File: src/rtl/mult_pkg.sv
// Shared types and constants for the iterative shift-add multiplier.
// Holds the FSM state encoding, the legal WIDTH range and a counter-width helper.
package mult_pkg;

  typedef enum logic [1:0] {
    IDLE = 2'd0,
    RUN  = 2'd1,
    DONE = 2'd2
  } state_t;

  localparam int MIN_WIDTH = 2;
  localparam int MAX_WIDTH = 32;

  // The iteration counter only has to reach WIDTH-1, so $clog2(WIDTH) bits suffice.
  function automatic int cnt_width(input int w);
    return (w < 2) ? 1 : $clog2(w);
  endfunction

endpackage

File: src/rtl/seq_array_multiplier_cond_negate.sv
// Conditional two's-complement negation: y = neg ? -x : x.
// The same block is used for operand magnitudes and for the product sign fix-up.
module cond_negate #(
  parameter int N = 8
) (
  input  logic         neg,
  input  logic [N-1:0] x,
  output logic [N-1:0] y
);

  assign y = neg ? -x : x;

endmodule

File: src/rtl/seq_array_multiplier.sv
// Iterative shift-add multiplier with a valid/ready handshake on both sides.
// Signed products are formed from operand magnitudes, and the sign is fixed up on the last iteration.
module seq_array_multiplier
  import mult_pkg::*;
#(
  parameter int WIDTH = 8
) (
  input  logic               clk,
  input  logic               rst_n,
  input  logic               in_valid,
  output logic               in_ready,
  input  logic [WIDTH-1:0]   a,
  input  logic [WIDTH-1:0]   b,
  input  logic               signed_mode,
  output logic               out_valid,
  input  logic               out_ready,
  output logic [2*WIDTH-1:0] p,
  output logic               busy
);

  localparam int CW = cnt_width(WIDTH);

  if (WIDTH < MIN_WIDTH || WIDTH > MAX_WIDTH) begin : g_width_check
    $error("seq_array_multiplier: WIDTH must lie in 2..32");
  end

  state_t             state;
  logic [2*WIDTH-1:0] mcand;
  logic [WIDTH-1:0]   mplier;
  logic [2*WIDTH-1:0] acc;
  logic [CW-1:0]      cnt;
  logic               neg;

  logic [WIDTH-1:0]   a_mag;
  logic [WIDTH-1:0]   b_mag;
  logic [2*WIDTH-1:0] add_term;
  logic [2*WIDTH-1:0] acc_next;
  logic [2*WIDTH-1:0] acc_fix;

  // A WIDTH-bit unsigned register holds |-2^(WIDTH-1)| exactly, so no extra magnitude bit is needed.
  cond_negate #(.N(WIDTH)) u_abs_a (
    .neg (signed_mode & a[WIDTH-1]),
    .x   (a),
    .y   (a_mag)
  );

  cond_negate #(.N(WIDTH)) u_abs_b (
    .neg (signed_mode & b[WIDTH-1]),
    .x   (b),
    .y   (b_mag)
  );

  always_comb begin
    add_term = '0;
    if (mplier[0]) begin
      add_term = mcand << cnt;
    end
    acc_next = acc + add_term;
  end

  cond_negate #(.N(2*WIDTH)) u_fixup (
    .neg (neg),
    .x   (acc_next),
    .y   (acc_fix)
  );

  always_ff @(posedge clk) begin
    if (!rst_n) begin
      state  <= IDLE;
      mcand  <= '0;
      mplier <= '0;
      acc    <= '0;
      cnt    <= '0;
      neg    <= 1'b0;
      p      <= '0;
    end else begin
      case (state)
        IDLE: begin
          if (in_valid) begin
            mcand  <= {{WIDTH{1'b0}}, a_mag};
            mplier <= b_mag;
            neg    <= signed_mode & (a[WIDTH-1] ^ b[WIDTH-1]);
            acc    <= '0;
            cnt    <= '0;
            state  <= RUN;
          end
        end
        RUN: begin
          acc    <= acc_next;
          mplier <= mplier >> 1;
          cnt    <= cnt + CW'(1);
          if (cnt == CW'(WIDTH - 1)) begin
            p     <= acc_fix;
            state <= DONE;
          end
        end
        DONE: begin
          if (out_ready) begin
            state <= IDLE;
          end
        end
        default: state <= IDLE;
      endcase
    end
  end

  assign in_ready  = (state == IDLE);
  assign out_valid = (state == DONE);
  assign busy      = (state != IDLE);

endmodule
File: config.mk
export PLATFORM = asap7
export DESIGN_NAME = seq_array_multiplier
export DESIGN_NICKNAME = d
export VERILOG_FILES = /design/src/rtl/mult_pkg.sv /design/src/rtl/seq_array_multiplier_cond_negate.sv /design/src/rtl/seq_array_multiplier.sv
export SDC_FILE = /design/constraint.sdc
export NUM_CORES = 1
export LEC_CHECK = 0
export ABC_AREA = 1
export BUFFER_PORTS_ARGS = -buffer_cell BUFx4_ASAP7_75t_R
export CAP_MARGIN = 30
export CORE_UTILIZATION = 30
export CORNER = WC
export CTS_CLUSTER_SIZE = 28
export DETAILED_ROUTE_END_ITERATION = 12
export MAX_ROUTING_LAYER = M5
export RECOVER_POWER = 100
export REMOVE_ABC_BUFFERS = 1
export SETUP_SLACK_MARGIN = 20.0
export SLEW_MARGIN = 10
export SYNTH_ARGS = -nofsm -noshare
export SYNTH_HDL_FRONTEND = slang
export SYNTH_SLANG_ARGS = --single-unit
File: constraint.sdc
# times in ps, capacitances in fF
create_clock -name clk -period 610 [get_ports clk]
set_input_delay 183 -clock clk [delete_from_list [all_inputs] [get_ports clk]]
set_output_delay 183 -clock clk [all_outputs]
set_load 1 [all_outputs]
==> flow_results.org, run 1 <==
** Global route
- Largest net degree at the start of global routing :: 34
- Summed over all layers, the global routing overflow is 0.
- Via count of the first global-routing pass :: 5,012
- Wire length of the first global-routing pass :: 2380 µm
- Across every metal layer, demand over resource in global routing totals 0.0782.

** Run
- Maximum Capacitance Violations :: 0

** Pwr
- The share of total power dissipated in the clock network is 0.245.
- Proportion of power drawn by flip-flops and latches :: 0.450
- The internal power of the cells totals 129 µW.
- Switching power summed over all nets :: 64.8 µW
- Summed over all cells, the static leakage comes to 1340 nW.
- Power spread over the standard cell area amounts to 2190 nW/µm².
- The worst-case IR drop observed on VDD is 902 µV.
- Of the total power, the share spent switching nets is 0.333.
- Of the total power, combinational logic draws 0.305.

** Route
- Uppermost layer routed :: M5
- Drt pass-1 iters :: 3
- Once detail routing completed, the nets flagged for antenna violations numbered 0.
- Total wire length after detailed routing :: 1440 µm
- Wire length the detailed router placed on M2 :: 665 µm
- In the detailed route, the total length drawn on M3 is 679 µm.
- DRC errors left :: 0
- Average detailed-routed wire length per instance :: 1.61 µm
- In this run, the number of DRC markers left after iteration 0 of detailed routing was 69.
- After detailed routing, the M4 layer carries 75 µm of wire.
- Detailed routing inserted a total of 5,394 vias.
- Vias per cell :: 6.00

** Layout
- After the last flow step, the layout net total stands at 805.
- The repair_antennas step left the layout with diodes totalling 0.
- The layout has 1,204 filler cells.
- Proportion of layout cells with a drive suffix above 1 :: 0.445
- The library cell used most frequently in the layout, excluding fill and tap cells, is INVx1_ASAP7_75t_R.
- The area growth from synthesis to layout is 23.4%.
- Leaving out fill and tap cells, the most frequent cells in the layout are 96 x INVx1_ASAP7_75t_R, 93 x BUFx2_ASAP7_75t_R, 53 x DFFHQNx1_ASAP7_75t_R, 48 x AOI21x1_ASAP7_75t_R, 47 x NOR2x1_ASAP7_75t_R.

** Clocking
- Counting along the longest clock path gives a buffer depth of 2.
- Num Clock Sinks :: 54
- The clock reaches the later pin of the worst-skew pair after 93 ps.
- The H-tree was split into 2 levels.
- Clock transition time at the flip-flop clock pins of the worst setup and hold paths :: 52 ps
- Clock buffers created by TritonCTS :: 5
- CTS placed an instance of BUFx4_ASAP7_75t_R at the clock tree root.
- Clock tree from TritonCTS :: built

** Critical path
- Master of the slowest instance on the critical path :: DFFHQNx2_ASAP7_75t_R
- The number of buffers and inverters on the critical path is 2.
- For this run, the slowest stage of the critical path takes 128 ps.
- In this run the critical register-to-register path is launched from cnt[0]$_SDFFE_PN0P_.
- Following the worst setup path forward leads to its endpoint at p[14]$_SDFFE_PN0P_.
- In this run the number of cells on the critical path is 17.
- Critical setup path kind :: flop to flop
- The critical path starts at cnt[0]$_SDFFE_PN0P_.
- R2r setup slk :: -96 ps
- The endpoint identified for the worst register-to-register timing path is p[14]$_SDFFE_PN0P_.
- For the worst setup path, the data arrival time is 779 ps.
- Biggest fanout along the worst timing path :: 6
- Startpoint type of the worst setup path :: flop
- STA puts the critical path data required time at 683 ps.
- Worst reg-to-reg path cell count :: 17
- List of cells traversed by the critical path :: BUFx6f, NOR2x1, OAI21x1, AOI21x1, XOR2x1, NAND2x1, OAI21x1, AOI21x1, XNOR2x2, INVx2, NAND2x2, OAI21x1, NAND2x2, NOR2x2, NAND3x1, NAND2x1, AOI21x1
- Largest delay contributor family on the critical path :: compound AO/OA/AOI/OAI gates
- STA classifies the critical path endpoint as a flop.

** Timing
- Period utilisation layout :: 1.16
- Worst-margin pin slew :: 180 ps
- Unrepaired setup endpoints after global routing :: yes
- Worst clock skew :: 7.53 ps
- Final min period :: 706 ps
- Final Hold Fails :: 0
- Max-Slew Margin vs Limit :: 0.438
- The number of pins exceeding their max-slew limit in the final report came to 0.
- Worst setup margin :: -96.4 ps
- F_max :: 1.42 GHz
- Worst hold-check slack :: 93.8 ps
- Setup violations remaining at the end of the flow were counted as 18.

** Die
- The region available for standard cell placement spans 238 µm².
- Initial standard-cell utilization of the core :: 0.302
- Horizontal die dimension :: 17.5 µm
- Number of placed I/O pins :: 40
- The die is 17.5 µm tall.
- Number of rows in the core area :: 57
- The die covers 305 µm².

** Placement
- Routability-driven placement finished with a final weighted congestion of 0.589.
- Detailed placement HPWL :: 1160 µm
- Timing analysis after detailed placement gives a worst setup slack of -100 ps.
- Port Buf Inserts :: 39

** Worst hold path
- In this run the worst hold path is classified as flop to flop.

** Synth
- After synthesis the cells add up to 71.9 µm².
- The synthesized design contains 54 register bits.
- For this run, the register share of the synthesized area comes to 0.219.
- Count of cell types in the netlist :: 34
- A synthesized cell averages 0.114 µm².
- For this run, the number of Yosys warnings is 1.
- Number of cells produced by synthesis :: 632

** Outcome
- Failing checks :: setup timing
- Result of the run :: finished with violations
-- cell usage after synthesis --
library cell | n | area [µm²]
AO21x1_ASAP7_75t_R | 46 | 4.02
OAI21x1_ASAP7_75t_R | 44 | 5.13
AND3x2_ASAP7_75t_R | 1 | 0.102
DFFHQNx1_ASAP7_75t_R | 54 | 15.7
BUFx12f_ASAP7_75t_R | 2 | 0.525
AND3x1_ASAP7_75t_R | 14 | 1.22
OR3x1_ASAP7_75t_R | 3 | 0.262
OR2x2_ASAP7_75t_R | 2 | 0.175
NAND3x1_ASAP7_75t_R | 15 | 2.41
INVx1_ASAP7_75t_R | 100 | 4.37
AND2x2_ASAP7_75t_R | 39 | 3.41
AND3x4_ASAP7_75t_R | 1 | 0.204
OR4x1_ASAP7_75t_R | 2 | 0.204
NOR3x1_ASAP7_75t_R | 2 | 0.321
INVx2_ASAP7_75t_R | 14 | 0.816
INVx8_ASAP7_75t_R | 1 | 0.146
AOI21x1_ASAP7_75t_R | 48 | 5.60
AO32x1_ASAP7_75t_R | 21 | 2.45
XOR2x2_ASAP7_75t_R | 26 | 4.17
AO22x2_ASAP7_75t_R | 1 | 0.146
NOR2x1_ASAP7_75t_R | 47 | 4.11
NAND2x1_ASAP7_75t_R | 39 | 3.41
BUFx2_ASAP7_75t_R | 26 | 1.90
MAJx2_ASAP7_75t_R | 1 | 0.131
OA21x2_ASAP7_75t_R | 29 | 2.96
AOI211x1_ASAP7_75t_R | 2 | 0.350
OR5x1_ASAP7_75t_R | 1 | 0.117
NAND2x2_ASAP7_75t_R | 11 | 1.60
OA211x2_ASAP7_75t_R | 5 | 0.583
XNOR2x2_ASAP7_75t_R | 10 | 1.60
BUFx6f_ASAP7_75t_R | 7 | 1.02
NOR2x2_ASAP7_75t_R | 11 | 1.60
AO22x1_ASAP7_75t_R | 4 | 0.525
XOR2x1_ASAP7_75t_R | 3 | 0.525
-- how the worst min path moves through the flow --
stage                        from                  to  cells past startpoint
2_1_floorplan  p[12]$_SDFFE_PN0P_  p[12]$_SDFFE_PN0P_                      2
3_3_place_gp    p[3]$_SDFFE_PN0P_   p[3]$_SDFFE_PN0P_                      2
3_5_place_dp    p[3]$_SDFFE_PN0P_   p[3]$_SDFFE_PN0P_                      2
4_1_cts         p[3]$_SDFFE_PN0P_   p[3]$_SDFFE_PN0P_                      2
5_1_grt         p[3]$_SDFFE_PN0P_   p[3]$_SDFFE_PN0P_                      2
6_report        p[3]$_SDFFE_PN0P_   p[3]$_SDFFE_PN0P_                      2
-- state kept, by name, summed over array words and instances, names as in the netlist --
signal	count
cnt	3
state	2
p	16
acc	16
neg	1
mcand	8
mplier	8
-- through the flow --
stage	power (mW)	utilization	cells	instance area, µm²	TNS [ps]
global route	0.202	0.373	899	88.7	-1583
detailed placement	0.148	0.358	870	85.0	-1070
global placement	0.148	0.358	870	85.0	-1003
floorplan	0.130	-	597	68.4	-5217
CTS	0.195	0.366	885	86.9	-1030
finish	0.195	0.373	899	88.7	-1046
-- cell families (layout without fill, tap and decap cells) --
logic type      Yosys count  count (layout)  share of synthesized area
xor+xnor                 39              39                     0.0876
buf+inv                 150             303                      0.122
compound gates          200             200                      0.303
fa+ha+maj                 1               1                    0.00183
flops                    54              54                      0.219
simple gates            188             188                      0.267
-- worst reg2reg max path: cells and delay by family (launching register included) --
kind | cells | stage delay [ps]
DFF | 1 | 128
xor gates and xnor gates | 2 | 110
AOI/OAI and AO/OA | 6 | 196
and+or+nand+nor | 7 | 187
buffers and inverters | 2 | 66
-- layout make-up --
class	instances	area (µm²)	share of cell area
Clock buffer	5	0.510	0.00575
Clock inverter	3	0.569	0.00641
Inverter	115	5.42	0.0612
Multi-Input combinational cell	428	47.6	0.537
Sequential cell	54	15.8	0.178
Tap cell	114	3.32	0.0375
Timing Repair Buffer	180	15.5	0.174
-- per-layer routing --
layer | global-route usage | vias up
M1 | - | 2342
M4 | 0.0108 | 19
M2 | 0.153 | 2879
M6 | - | 0
M7 | - | -
M3 | 0.117 | 154
M5 | 0.0116 | 0
-- power groups by stage --
| stage | registers, mW | clock network (mW) | logic, mW |
|---|---|---|---|
| after floorplan | 0.0924 | 0 | 0.0381 |
| after global placement | 0.0911 | 0 | 0.0568 |
| after detailed placement | 0.0912 | 0 | 0.0569 |
| after CTS | 0.0876 | 0.0489 | 0.0582 |
| after global routing | 0.0879 | 0.0517 | 0.0626 |
| final | 0.0877 | 0.0476 | 0.0594 |
-- what timing repair did --
action                     in CTS  in global routing
pin swaps                       3                 23
gates resized for setup        15                 21
setup buffers                   6                 16
setup endpoints to repair      21                 22
hold buffers                    0                  0
cloned                          1                  0
Power figures use the tool's default switching activity.
==> run 2: changes to the inputs <==
ABC_CLOCK_PERIOD_IN_PS = 610   (was not set)
GPL_TIMING_DRIVEN = 0   (was not set)
RECOVER_POWER = 50   (was 100)
==> flow_results.org, run 2 (synthesis results as in run 1) <==
** Outcome
- The flow ran to the end, but the final reports show violations.
- The checks that failed: setup timing.

** Layout
- The share of cells above drive strength 1 came to 0.406 (-0.0390).
- Area of the multi-input gates :: 48.1 µm² (+0.92%)
- Leading cell type in the layout, fill and taps excluded :: INVx1_ASAP7_75t_R
- Largest registers in the final layout :: acc: 16 flops, p: 16 flops
- Final core utilization :: 0.354 (-0.0190)
- Final-layout fill cell count :: 1,174 (-2.5%)
- Area added between synthesis and finish :: 17.1%
- The post-layout net count came to 730 (-9.3%).
- Commonest non-fill, non-tap cells in the layout :: 91 x INVx1_ASAP7_75t_R, 52 x DFFHQNx1_ASAP7_75t_R, 48 x AOI21x1_ASAP7_75t_R, 45 x AO21x1_ASAP7_75t_R
- Reg area :: 15.8 µm² (about the same)
- The number of diodes came to 0 (unchanged).

** Clocking
- The clock transition at the register clock pins on the worst setup and hold paths after CTS was 54 ps (+2 ps).
- CTS Hold Buffers Added :: 0 (unchanged)
- The number of clock buffers inserted by TritonCTS came to 5 (unchanged).
- The root buffer cell chosen for the clock tree is BUFx4_ASAP7_75t_R.
- Num Clock Sinks :: 54 (unchanged)
- Clock latency at the later pin of the worst-skew pair :: 94 ps (about the same)
- The number of buffers between clock root and the deepest sink was 2 (unchanged).
- The maximum level of the CTS H-tree came to 2 (unchanged).
- Clock tree from TritonCTS :: built

** Timing
- Max-slew violation count :: 0 (unchanged)
- Period utilisation layout :: 1.19 (+0.0347)
- Final Hold Fails :: 0 (unchanged)
- The maximum frequency from static timing analysis was 1.37 GHz (-2.9%).
- Final min period :: 728 ps (+21.2 ps)
- Max-Slew Margin vs Limit :: 0.269 (-0.169)
- The transition time at the pin with the least slew margin was 234 ps (+54.0 ps).
- Setup repair after global routing could not meet its margin everywhere.
- The final sum of negative setup slack is -1453 ps (-406 ps).
- The number of setup violations in the final report came to 21 (+3).
- Worst setup margin :: -118 ps (-21.2 ps)
- The clock skew came to 8.33 ps (+0.794 ps).

** Die
- The effective utilization at floorplan came to 0.302 (unchanged).
- The area of the die came to 305 µm² (unchanged).
- The overall die width is 17.5 µm (unchanged).
- Vert. Die Dim :: 17.5 µm (unchanged)
- The boundary pin count is 40 (unchanged).
- Number of rows in the core area :: 57 (unchanged)
- The core region area came to 238 µm² (unchanged).

** Global route
- The global-route usage over all layers came to 0.0734 (-0.00473).
- Largest net degree at the start of global routing :: 39 (+15%)
- Wire length of the first global-routing pass :: 2270 µm (-4.6%)
- The number of global-route vias before repair came to 4,789 (-4.4%).
- Overflow left after global routing :: 0 (unchanged)

** Worst hold path
- Worst hold path startpoint :: p[3]$_SDFFE_PN0P_
- Path category of the worst min-delay check :: flop to flop
- Cell depth of the worst hold path :: 2 (unchanged)
- Worst hold endpoint :: p[3]$_SDFFE_PN0P_

** Placement
- The number of port buffers came to 39 (unchanged).
- Worst slack, placed :: -194 ps (-93.5 ps)
- The placed wire-length estimate was 1040 µm (-10%).
- Last weighted congestion value of the routability-driven placer :: 0.572 (-2.9%)

** Critical path
- List of cells traversed by the critical path :: BUFx16f, BUFx12f, NOR2x2, INVx2, AOI21x1, OAI21x1, BUFx3, NAND3x2, NAND2x2, NAND2x2, INVx2, AOI21x1, XNOR2x2, INVx2, NAND2x2, OAI21x1, NAND2x2, NOR2x2, XOR2x1, OA21x2
- On the critical path, the stage with the largest delay is an instance of DFFHQNx2_ASAP7_75t_R.
- The number of cells on the worst reg-to-reg path is 20 (+3).
- The worst register-to-register path ends at p[13]$_SDFFE_PN0P_.
- STA classifies the critical path startpoint as a flop.
- The cell that appears most often on the critical path is NAND2x2_ASAP7_75t_R.
- Stage delay of the slowest cell on the critical path :: 121 ps (-7 ps)
- R2r setup slk :: -118 ps (-21 ps)
- The total buffers and inverters traversed by the critical path was 6 (+4).
- The required time of the worst setup path was 684 ps (about the same).
- In this run the critical register-to-register path is launched from cnt[0]$_SDFFE_PN0P_.
- Largest delay contributor family on the critical path :: buffers and inverters
- STA classifies the critical path endpoint as a flop.
- Critical setup path kind :: flop to flop
- The data arrival time at the worst-slack endpoint came to 801 ps (+22 ps).
- Biggest fanout along the worst timing path :: 5 (-1)

** Pwr
- The leakage power of the design was 1230 nW (-8.1%).
- Power Dens Cells :: 2280 nW/µm² (+3.8%)
- Maximum VDD drop :: 938 µV (+4.0%)

** Run
- The total of max-cap violations came to 0 (unchanged).

** Route
- The via count came to 5,100 (-5.5%).
- The number of vias per cell is 6.19 (+3.2%).
- The total length of routed wires came to 1370 µm (-5.1%).
- Iteration-0 DRC count of the detailed router :: 48 (-30%)
- DRC errors left :: 0 (unchanged)
- The number of detailed-route iterations in the first pass is 3 (unchanged).
- Number of nets with antenna violations after detailed routing :: 0 (unchanged)
- The wire length per cell after detailed routing is 1.66 µm (+3.6%).
## run 2: what timing repair did
item                                    CTS  global route
endpoints found under the hold margin     0             0
pin swaps                                55            38
resized for setup                        37            12
setup buffers                            45            16
endpoints found under the setup margin   31            30
## run 2: metal layers
layer	global-route usage	up-vias	wire length, µm
M2	0.139	2744	627
M1	-	2192	-
M6	-	0	0
M3	0.112	144	659
M7	-	-	0
M5	0.0124	0	26
M4	0.0100	20	58
## run 2: worst reg2reg max path, stage by stage, from the launching register on
cell	delay, ps
DFFHQNx2_ASAP7_75t_R	121
BUFx16f_ASAP7_75t_R	47
BUFx12f_ASAP7_75t_R	29
NOR2x2_ASAP7_75t_R	20
INVx2_ASAP7_75t_R	18
AOI21x1_ASAP7_75t_R	23
OAI21x1_ASAP7_75t_R	33
BUFx3_ASAP7_75t_R	43
NAND3x2_ASAP7_75t_R	21
NAND2x2_ASAP7_75t_R	21
NAND2x2_ASAP7_75t_R	23
INVx2_ASAP7_75t_R	15
AOI21x1_ASAP7_75t_R	27
XNOR2x2_ASAP7_75t_R	71
INVx2_ASAP7_75t_R	21
NAND2x2_ASAP7_75t_R	17
OAI21x1_ASAP7_75t_R	36
NAND2x2_ASAP7_75t_R	30
NOR2x2_ASAP7_75t_R	26
XOR2x1_ASAP7_75t_R	34
OA21x2_ASAP7_75t_R	34
## run 2: final cells by class
cell class | instances | area share
multi-input cells | 428 | 0.571
flip-flops and latches | 54 | 0.187
well taps | 114 | 0.0395
inverters | 115 | 0.0660
clock buffers | 5 | 0.00606
clock inverters | 3 | 0.00675
repair buffers | 105 | 0.123
## run 2: how the worst max path moves through the flow
stage | startpoint | endpoint | slack, ps | cells after the start
floorplan | cnt[0]$_SDFFE_PN0P_ | p[13]$_SDFFE_PN0P_ | -294 | 18
global placement | cnt[0]$_SDFFE_PN0P_ | p[13]$_SDFFE_PN0P_ | -383 | 18
detailed placement | cnt[0]$_SDFFE_PN0P_ | p[14]$_SDFFE_PN0P_ | -194 | 19
CTS | cnt[0]$_SDFFE_PN0P_ | p[14]$_SDFFE_PN0P_ | -129 | 18
global route | cnt[0]$_SDFFE_PN0P_ | p[13]$_SDFFE_PN0P_ | -145 | 20
finish | cnt[0]$_SDFFE_PN0P_ | p[13]$_SDFFE_PN0P_ | -118 | 20
## run 2: power breakdown
part	internal (mW)	leakage, nW	switching [mW]
Clock	0.0151	14.5	0.0322
Combinational	0.0262	1070	0.0288
Sequential	0.0852	142	0.00304
## run 2: through the flow
step	std cells	hold WS, ps	cell area [µm²]	power (mW)
after floorplan	597	95.3	68.4	0.130
after global placement	750	94.0	75.7	0.140
after detailed placement	753	94.5	76.3	0.140
after CTS	806	94.3	82.5	0.191
after global routing	824	96.6	84.2	0.198
final	824	93.8	84.2	0.192
